==> src/rtl/dmem_arbiter.sv <==
// Two-port arbiter and fixed-length sequencer for the shared data SRAM bank.
// Each access runs IDLE -> ACCESS (WAIT_CYCLES+1 cycles) -> DONE. The ack and
// the captured read data are registered and go only to the port that was granted.
module dmem_arbiter #(
    parameter int unsigned ADDR_W      = 15,
    parameter int unsigned WAIT_CYCLES = 1
) (
    input  logic              clk,
    input  logic              rst,
    input  logic              core_req,
    input  logic              core_we,
    input  logic [ADDR_W-1:0] core_addr,
    input  logic [3:0]        core_be,
    input  logic [31:0]       core_wdata,
    output logic [31:0]       core_rdata,
    output logic              core_ack,
    input  logic              dbg_req,
    input  logic              dbg_we,
    input  logic [ADDR_W-1:0] dbg_addr,
    input  logic [3:0]        dbg_be,
    input  logic [31:0]       dbg_wdata,
    output logic [31:0]       dbg_rdata,
    output logic              dbg_ack,
    output logic              sram_ce,
    output logic              sram_oe,
    output logic              sram_we,
    output logic [3:0]        sram_be,
    output logic [ADDR_W-1:0] sram_addr,
    output logic [31:0]       sram_dout,
    output logic              sram_dout_en,
    input  logic [31:0]       sram_din,
    output logic              busy
);

    localparam int unsigned CNT_W = 3;

    typedef enum logic [1:0] {IDLE, ACCESS, DONE} state_t;

    state_t            state, state_nxt;
    logic [CNT_W-1:0]  cnt, cnt_nxt;
    logic              gnt_dbg, gnt_dbg_nxt;     // grantee of the current access: 1 = dbg
    logic              last_dbg, last_dbg_nxt;   // last grant went to dbg
    logic              acc_we, acc_we_nxt;
    logic [3:0]        acc_be, acc_be_nxt;
    logic [ADDR_W-1:0] addr_nxt;
    logic [31:0]       dout_nxt;
    logic              core_cap, dbg_cap;
    logic              pick_dbg;

    // State and latched-request registers
    always_ff @(posedge clk or posedge rst) begin
        if (rst) begin
            state    <= IDLE;
            cnt      <= '0;
            gnt_dbg  <= 1'b0;
            last_dbg <= 1'b1;
            acc_we   <= 1'b0;
            acc_be   <= 4'hF;
        end else begin
            state    <= state_nxt;
            cnt      <= cnt_nxt;
            gnt_dbg  <= gnt_dbg_nxt;
            last_dbg <= last_dbg_nxt;
            acc_we   <= acc_we_nxt;
            acc_be   <= acc_be_nxt;
        end
    end

    // Arbitration, cycle counting and next-state decode
    always_comb begin
        state_nxt    = state;
        cnt_nxt      = cnt;
        gnt_dbg_nxt  = gnt_dbg;
        last_dbg_nxt = last_dbg;
        acc_we_nxt   = acc_we;
        acc_be_nxt   = acc_be;
        addr_nxt     = sram_addr;
        dout_nxt     = sram_dout;
        core_cap     = 1'b0;
        dbg_cap      = 1'b0;
        pick_dbg     = dbg_req && (!core_req || !last_dbg);
        case (state)
            IDLE: begin
                if (core_req || dbg_req) begin
                    gnt_dbg_nxt  = pick_dbg;
                    last_dbg_nxt = pick_dbg;
                    acc_we_nxt   = pick_dbg ? dbg_we    : core_we;
                    acc_be_nxt   = pick_dbg ? dbg_be    : core_be;
                    addr_nxt     = pick_dbg ? dbg_addr  : core_addr;
                    dout_nxt     = pick_dbg ? dbg_wdata : core_wdata;
                    cnt_nxt      = CNT_W'(WAIT_CYCLES);
                    state_nxt    = ACCESS;
                end
            end
            ACCESS: begin
                if (cnt != '0) begin
                    cnt_nxt = cnt - CNT_W'(1);
                end else begin
                    state_nxt = DONE;
                    core_cap  = !acc_we && !gnt_dbg;
                    dbg_cap   = !acc_we && gnt_dbg;
                end
            end
            DONE:    state_nxt = IDLE;
            default: state_nxt = IDLE;
        endcase
    end

    // Registered SRAM controls, acks and read data, decoded from the next state
    always_ff @(posedge clk or posedge rst) begin
        if (rst) begin
            sram_ce      <= 1'b1;
            sram_oe      <= 1'b1;
            sram_we      <= 1'b1;
            sram_be      <= 4'hF;
            sram_addr    <= '0;
            sram_dout    <= '0;
            sram_dout_en <= 1'b0;
            core_ack     <= 1'b0;
            dbg_ack      <= 1'b0;
            core_rdata   <= '0;
            dbg_rdata    <= '0;
            busy         <= 1'b0;
        end else begin
            sram_ce      <= (state_nxt != ACCESS);
            sram_oe      <= !((state_nxt == ACCESS) && !acc_we_nxt);
            sram_we      <= !((state_nxt == ACCESS) && acc_we_nxt);
            sram_be      <= (state_nxt == ACCESS) ? acc_be_nxt : 4'hF;
            sram_addr    <= addr_nxt;
            sram_dout    <= dout_nxt;
            sram_dout_en <= (state_nxt == ACCESS) && acc_we_nxt;
            core_ack     <= (state_nxt == DONE) && !gnt_dbg_nxt;
            dbg_ack      <= (state_nxt == DONE) && gnt_dbg_nxt;
            busy         <= (state_nxt != IDLE);
            if (core_cap) core_rdata <= sram_din;
            if (dbg_cap)  dbg_rdata  <= sram_din;
        end
    end

endmodule

==> config.mk <==
export PLATFORM = asap7
export DESIGN_NAME = dmem_arbiter
export DESIGN_NICKNAME = d
export VERILOG_FILES = /design/src/rtl/dmem_arbiter.sv
export SDC_FILE = /design/constraint.sdc
export NUM_CORES = 1
export LEC_CHECK = 0
export ABC_AREA = 0
export BUFFER_PORTS_ARGS = -buffer_cell BUFx2_ASAP7_75t_R
export CAP_MARGIN = 20
export CORE_ASPECT_RATIO = 0.9
export CORE_MARGIN = 2.5
export CORE_UTILIZATION = 52
export CORNER = BC
export CTS_CLUSTER_SIZE = 30
export DETAILED_ROUTE_END_ITERATION = 10
export GPL_TIMING_DRIVEN = 0
export HOLD_SLACK_MARGIN = 15.0
export PLACE_DENSITY = 0.92
export RECOVER_POWER = 25
export SYNTH_ARGS = -nofsm -noshare
export SYNTH_HDL_FRONTEND = slang
export SYNTH_SLANG_ARGS = --single-unit
export TNS_END_PERCENT = 5
==> constraint.sdc <==
# times in ps, capacitances in fF
create_clock -name clk -period 565 [get_ports clk]
set_input_delay 113 -clock clk [delete_from_list [all_inputs] [get_ports clk]]
set_output_delay 113 -clock clk [all_outputs]
set_load 2 [all_outputs]
# Yosys cells after proc, flatten, opt, wreduce, memory -nomap -nowiden
# Index checks and enable logic that the tools add are counted.
# Widths: inputs -> output; s select.
[totals]
regBits = 134
wordCells = 69
[op_classes]
addsub = 1
eq_ne = 6
muxes = 21
n_reduce_logical = 23
[op_table]
columns = ["operator", "n"]
rows = [
  ["$mux 32", 1],
  ["$mux 4", 4],
  ["$mux 15", 1],
  ["$mux 1", 9],
  ["$logic_not 1->1", 8],
  ["$logic_and 1x1->1", 7],
  ["$mux 3", 2],
  ["$pmux 3 s2", 1],
  ["$eq 2x1->1 const B", 2],
  ["$mux 2", 2],
  ["$ne 2x2->1 const B", 2],
  ["$pmux 2 s2", 1],
  ["$reduce_bool 2->1", 2],
  ["$reduce_and 3->1", 1],
  ["$reduce_bool 3->1", 1],
  ["$sub 3x1->3 const B", 1],
  ["$eq 2x2->1 const B", 1],
  ["$logic_not 2->1", 1],
  ["$logic_or 1x1->1", 2],
  ["$ne 2x1->1 const B", 1],
  ["$reduce_and 2->1", 1],
]

# Longest topological paths before layout
# Gate-level depths: netlist of run 1.
[logic_depth]
ltp_word = 9
ltp_mapped = 7

# Least setup slack after synthesis of run 1
# Ideal clock, no wire load.
[synth_path]
path_type = "input to register"
startpoint = "in dbg_req"
endpoint = "reg sram_addr[14]"
t_arrival_ps = 212.6
setup_slack_ps = 337.7
stages = 6
path_buffers = 3
cell_sequence = "BUFx4f OA211x2 BUFx6f BUFx3 OR2x2 OA21x2"
[synth_between]
elab_chain_cells = 2
word_cells_on_any_way = 4
[synth_lines]
columns = ["item", "line", "source"]
rows = [
  ["start: declaration", "17", "input logic dbg_req,"],
  ["$logic_and 1x1->1 or $logic_or 1x1->1 (tied branches)", "81, 84", ""],
  ["$mux 15 or $reduce_and 2->1 (tied branches)", "n/a", ""],
  ["end signal: assignment", "129", "sram_addr <= addr_nxt;"],
  ["end: declaration", "28", "output logic [ADDR_W-1:0] sram_addr,"],
]
# Several ways; a longest one is shown, not always the timed one.
# A chain may end at the register's enable or synchronous reset.

==> results of run 1 <==
==> power by group through the flow <==
stage          clock network (uW)  logic, uW  registers (uW)
2_1_floorplan                   0        797             741
3_3_place_gp                    0       1080             751
3_5_place_dp                    0       1100             748
4_1_cts                       374       1100             741
5_1_grt                       387       1140             749
6_report                      371       1090             741
==> final cells by class <==
type / count / area (sq um)
timing repair buffer: 262 / 19.10
tie: 134 / 5.861
fill: 944 / 52.37
clock buffer: 23 / 4.330
multi-input combinational: 369 / 35.93
sequential: 134 / 50.80
tap: 94 / 2.741
buffer: 48 / 5.190
inverter: 133 / 5.847
clock inverter: 9 / 0.8019
==> synth_stat cells (2+ instances only) <==
master       number  area, sq um
AND2x2            3       0.2624
AND3x1            8       0.6998
AO21x1           49        4.287
AO32x1            6       0.6998
BUFx12f           6        1.575
BUFx2            23        1.677
BUFx3            12        1.050
BUFx4f            2       0.2333
BUFx6f            5       0.7290
DFFASRHQNx1     134        50.80
INVx1           131        5.730
INVx2             2       0.1166
NAND2x1          71        6.211
NAND3x1           3       0.4811
OA211x2          48        5.599
OA21x2          113        11.53
OAI21x1           4       0.4666
OR2x2            48        4.199
OR3x1            11       0.9623
OR5x1             2       0.2333
==> registers in the layout, summed over array words and instances, names as in the netlist <==
signal / count
dbg_rdata: 32
sram_addr: 15
acc_be: 4
core_ack: 1
busy: 1
sram_we: 1
gnt_dbg: 1
core_rdata: 32
sram_ce: 1
acc_we: 1
state: 2
sram_dout: 32
last_dbg: 1
dbg_ack: 1
sram_dout_en: 1
sram_oe: 1
cnt: 3
sram_be: 4
==> routing by layer <==
layer | wire length, um | track usage (%) | up-vias
M1 | - | - | 2889
M2 | 884 | 18.34 | 4034
M3 | 1090 | 15.37 | 734
M4 | 603 | 8.608 | 130
M5 | 168 | 3.658 | 2
M6 | 0 | 0 | 0
M7 | 0 | 0 | -
==> cell families after synthesis <==
kind of cell | after synthesis | share of synthesized area, %
buffers and inverters | 181 | 11.35
other | 1 | 0.04469
DFF | 134 | 51.90
AOI/OAI and AO/OA | 221 | 23.18
and+or+nand+nor | 148 | 13.53
==> worst max-delay path: stages <==
cell and delay [ps]:
BUFx2 11, INVx1 87, BUFx2 101
==> stage by stage <==
stage | cells | setup TNS, ps
floorplan | 818 | 0
global placement | 1172 | -22.05
detailed placement | 1174 | 0
CTS | 1206 | 0
global route | 1206 | 0
finish | 1206 | 0
==> worst min-delay path by stage <==
stage / start / endpoint / slack (ps) / depth (start not counted)
6_report: cnt[2] / cnt[1] / 42 / 1
5_1_grt: cnt[2] / cnt[1] / 43 / 1
3_3_place_gp: cnt[2] / cnt[1] / 42 / 1
4_1_cts: cnt[2] / cnt[1] / 43 / 1
3_5_place_dp: cnt[2] / cnt[1] / 42 / 1
2_1_floorplan: cnt[2] / cnt[1] / 40 / 1
==> reports/metrics.csv, run 1 <==
stage,metric,value,unit
floorplan,start_util,53.49,%
clock_tree,cts_root_buf,BUFx4,
drt,drt-initial-drc-count,213,
timing,slew_violations,0,
timing,hold_ws,42.44,ps
layout,final_common_cell,BUFx2,
min_path,hold_class,reg2reg,
timing,worst_slack,268.4,ps
power_and_ir_drop,p_seq_share,33.7,%
clock_tree,clkTransAtPathRegs,11,ps
worst_setup_path,endpoint,sram_ce,
synthesis,yosysWarnings,1,
synthesis,synth_area,97.88,sq um
floorplan,num_io_pins,262,
timing,fin_crit_sh,52.50,%
worst_setup_path,reg2reg_depth,6,
floorplan,die_area,350.6,sq um
clock_tree,cts_setup_buffers,0,
power_and_ir_drop,peakVddDrop,4.419,mV
layout,layout_common_cells,"BUFx2 (288), DFFASRHQNx1 (134), TIEHIx1 (134), INVx1 (131), OA21x2 (113)",
clock_tree,cts_hold_buf,0,
timing,setup_viol_count_final,0,
timing,fin_worst_skew,3.066,ps
worst_setup_path,crit_start,rst,
layout,area_growth_syn_to_layout,33.43,%
synthesis,synth_seq_area_share,51.90,%
floorplan,rows,47,
clock_tree,tritoncts,built,
drt,ant_nets,0,
synthesis,avgSynthCellArea,0.1429,sq um
floorplan,die_x,19.46,um
job,cap_violations,0,
placement,post-place-ws,318.5,ps
layout,layout-drive-gt1-share,50.09,%
drt,drc_errors,0,
placement,dp_hpwl,2.248,mm
synthesis,ys_seq_elements,134,
power_and_ir_drop,power.density,16850,nW/um^2
clock_tree,clock_latency,61,ps
placement,io_buffers,260,
worst_setup_path,crit_fanout,64,
global_routing,grt_max_degree,65,
synthesis,synthFlopType,DFFASRHQNx1,
power_and_ir_drop,clkPwrFrac,16.9,%
floorplan,die_h,18.02,um
timing,post-route-min-period,296.6,ps
timing,clock.fmax,3.372,GHz
power_and_ir_drop,power_switching,759.4,uW
worst_setup_path,worstReg2RegEnd,dbg_rdata[29],
clock_tree,cts_buffers,17,
global_routing,grt.overflow.total,0,
clock_tree,cts.repair.resized,0,
synthesis,synth_cells,685,
synthesis,ys_types,24,
drt,drt_wl_total,2.747,mm
drt,via_count,7789,
synthesis,async_reset_ff_share,100.0,%
global_routing,grt_pass1_vias,7132,
drt,drt_first_pass_iters,4,
worst_setup_path,cp.required,601,ps
clock_tree,cts_num_sinks,134,
power_and_ir_drop,p_leak,0.06790,uW
worst_setup_path,cp-start-kind,input pin,
clock_tree,cts_buffer_depth,2,
power_and_ir_drop,intPower,1441,uW
timing,tightest_slew,224.0,ps
floorplan,core_area,183.0,sq um
worst_setup_path,worstPathArrival,333,ps
status,status,finished clean,
power_and_ir_drop,combPwrFrac,49.5,%
timing,relSlewSlack,30.00,%
clock_tree,cts_max_level,4,
timing,rsz0062_at_grt,no,
worst_setup_path,endpoint_kind,async pin,
power_and_ir_drop,switching_share,34.50,%
layout,final_cell_area,130.6,sq um
global_routing,grt_pass1_wl,4.043,mm
power_and_ir_drop,finalPower,2201,uW
global_routing,grt_use_total,9.208,%
layout,nets,1239,
drt,wire_per_inst,2.278,um
drt,viasPerCell,6.459,
worst_setup_path,path_class,in2async,
placement,place.gp.congestion,0.5581,
worst_setup_path,r2r_setup_slack,370,ps
layout,fin_util,71.38,%
placement,placed_cell_area,126.1,sq um
timing,finalHoldViolations,0,
layout,diodes,0,
worst_setup_path,rr_startpoint,cnt[2],
Note: power is estimated with default switching activity, not from simulation.
==> run 2, diff against run 1 <==
--- a/config.mk
+++ b/config.mk
@@ -10,13 +10,13 @@
 export CAP_MARGIN = 20
 export CORE_ASPECT_RATIO = 0.9
 export CORE_MARGIN = 2.5
-export CORE_UTILIZATION = 52
+export CORE_UTILIZATION = 47
 export CORNER = BC
 export CTS_CLUSTER_SIZE = 30
 export DETAILED_ROUTE_END_ITERATION = 10
 export GPL_TIMING_DRIVEN = 0
 export HOLD_SLACK_MARGIN = 15.0
-export PLACE_DENSITY = 0.92
+export PLACE_DENSITY = 0.89
 export RECOVER_POWER = 25
 export SYNTH_ARGS = -nofsm -noshare
 export SYNTH_HDL_FRONTEND = slang
==> constraint.sdc (replaced) <==
# times in ps, capacitances in fF
create_clock -name clk -period 240 [get_ports clk]
set_input_delay 48 -clock clk [delete_from_list [all_inputs] [get_ports clk]]
set_output_delay 48 -clock clk [all_outputs]
set_load 2 [all_outputs]
==> reports/metrics.csv, run 2 (synthesized netlist as in run 1, its figures left out) <==
stage,metric,value,unit
power_and_ir_drop,finalPower,5239,uW
drt,drt_wl_total,3.015,mm
timing,setup_viol_count_final,0,
floorplan,die_x,20.21,um
worst_setup_path,cp_common_cell,BUFx2,
timing,fin_worst_skew,3.284,ps
floorplan,start_util,48.93,%
power_and_ir_drop,p_leak,0.07357,uW
layout,diodes,0,
drt,wire_per_inst,2.270,um
floorplan,die_area,377.7,sq um
floorplan,core_area,200.0,sq um
layout,final_common_cell,BUFx2,
drt,drt-initial-drc-count,263,
placement,place.gp.congestion,0.5762,
worst_setup_path,cp_slowest_stage_delay,58,ps
worst_setup_path,cp.required,287,ps
power_and_ir_drop,peakVddDrop,12.74,mV
job,cap_violations,0,
layout,area_growth_syn_to_layout,42.95,%
clock_tree,tritoncts,built,
floorplan,num_io_pins,262,
drt,viasPerCell,6.407,
timing,tightest_slew,150.3,ps
drt,via_count,8509,
clock_tree,cts_root_buf,BUFx4,
min_path,hold_class,in2reg,
timing,post-route-min-period,190.6,ps
worst_setup_path,endpoint_kind,flip-flop,
clock_tree,cts_hold_buf,116,
global_routing,grt.overflow.total,0,
layout,nets,1358,
placement,post-place-ws,54.53,ps
worst_setup_path,crit_path_cell_trace,"BUFx2, OA21x2, OR3x1, NAND3x1, BUFx2",
power_and_ir_drop,power.density,37440,nW/um^2
global_routing,grt_pass1_vias,7912,
clock_tree,cts_num_sinks,134,
timing,fin_crit_sh,79.41,%
worst_setup_path,cp-start-kind,flip-flop,
clock_tree,clkTransAtPathRegs,12,ps
floorplan,die_h,18.69,um
floorplan,rows,49,
layout,top_regs,"core_rdata (32), dbg_rdata (32), sram_dout (32)",
layout,layout_common_cells,"BUFx2 (402), DFFASRHQNx1 (134), TIEHIx1 (134), INVx1 (131), OA21x2 (113)",
drt,ant_nets,0,
global_routing,grt_use_total,9.426,%
timing,finalSetupTns,0,ps
status,status,finished clean,
worst_setup_path,crit_fanout,10,
timing,clock.fmax,5.247,GHz
timing,slew_violations,0,
global_routing,grt_max_degree,61,
placement,io_buffers,260,
drt,drc_errors,0,
clock_tree,clock_latency,61,ps
timing,hold_ws,17.99,ps
layout,layout-drive-gt1-share,54.88,%
clock_tree,cts_buffers,17,
drt,drt_first_pass_iters,4,
worst_setup_path,worstPathArrival,237,ps
clock_tree,cts_setup_buffers,0,
worst_setup_path,cp_slowest_cell,DFFASRHQNx1,
clock_tree,cts_max_level,4,
timing,finalHoldViolations,0,
clock_tree,cts.repair.resized,0,
placement,dp_hpwl,2.278,mm
timing,relSlewSlack,53.04,%
clock_tree,cts_buffer_depth,2,
global_routing,grt_pass1_wl,4.468,mm
timing,worst_slack,49.42,ps
timing,rsz0062_at_grt,no,
worst_setup_path,path_class,reg2reg,
[run 2: changes by cell type in the layout (fill, tap and decap cells not counted), sizes merged]
cell	previous run	this run
BUF	333	448
CKINVDC	0	1
INV	142	144
[run 2: power breakdown]
group          leakage [uW]  switching, uW  total [uW]  internal (uW)
logic                0.0530           1240        2650           1410
clock network       0.00443            374         846            472
registers            0.0162            239        1750           1510
total                0.0736           1850        5240           3390
[run 2: critical path, delay by kind of cell, from the launching register on]
| family | cells | cell delay (ps) |
|---|---|---|
| AND/OR/NAND/NOR | 2 | 43 |
| buffers and inverters | 2 | 46 |
| flip-flops | 1 | 58 |
| AO/OA/AOI/OAI | 1 | 26 |
[run 2: area by class of cell]
type                    instances  area, sq um
fillers                       950        60.13
flip-flops and latches        134        50.80
multi-input cells             369        35.93
repair buffers                381        28.27
tie cells                     134        5.861
inverters                     133        5.847
plain buffers                  48        5.263
clock buffers                  19        3.776
well taps                      98        2.858
clock inverters                12        1.312
[run 2: per-stage QoR]
stage | area (sq um) | instances | utilization [%]
2_1_floorplan | 103.7 | 818 | -
3_3_place_gp | 125.5 | 1176 | 62.75
3_5_place_dp | 126.2 | 1178 | 63.08
4_1_cts | 139.7 | 1325 | 69.85
5_1_grt | 139.9 | 1328 | 69.94
6_report | 139.9 | 1328 | 69.94
[run 2: per-layer routing]
| layer | wire length [um] | vias up | track usage [%] |
|---|---|---|---|
| M5 | 149 | 0 | 2.975 |
| M1 | - | 3126 | - |
| M7 | 0 | - | 0 |
| M2 | 937 | 4415 | 18.63 |
| M4 | 669 | 129 | 8.299 |
| M6 | 0 | 0 | 0 |
| M3 | 1258 | 839 | 16.87 |
[run 2: final timing paths]
kind / slack [ps] / startpoint / endpoint / depth (start not counted)
min in group asynchronous: 47 / rst / core_rdata[25] / 4
worst max-delay path: 49 / last_dbg / sram_we / 5
worst max register to register: 49 / last_dbg / sram_we / 5
worst min register to register: 43 / cnt[2] / cnt[1] / 1
max in group asynchronous: 72 / rst / sram_be[0] / 5
worst min-delay path: 18 / dbg_be[0] / acc_be[0] / 3
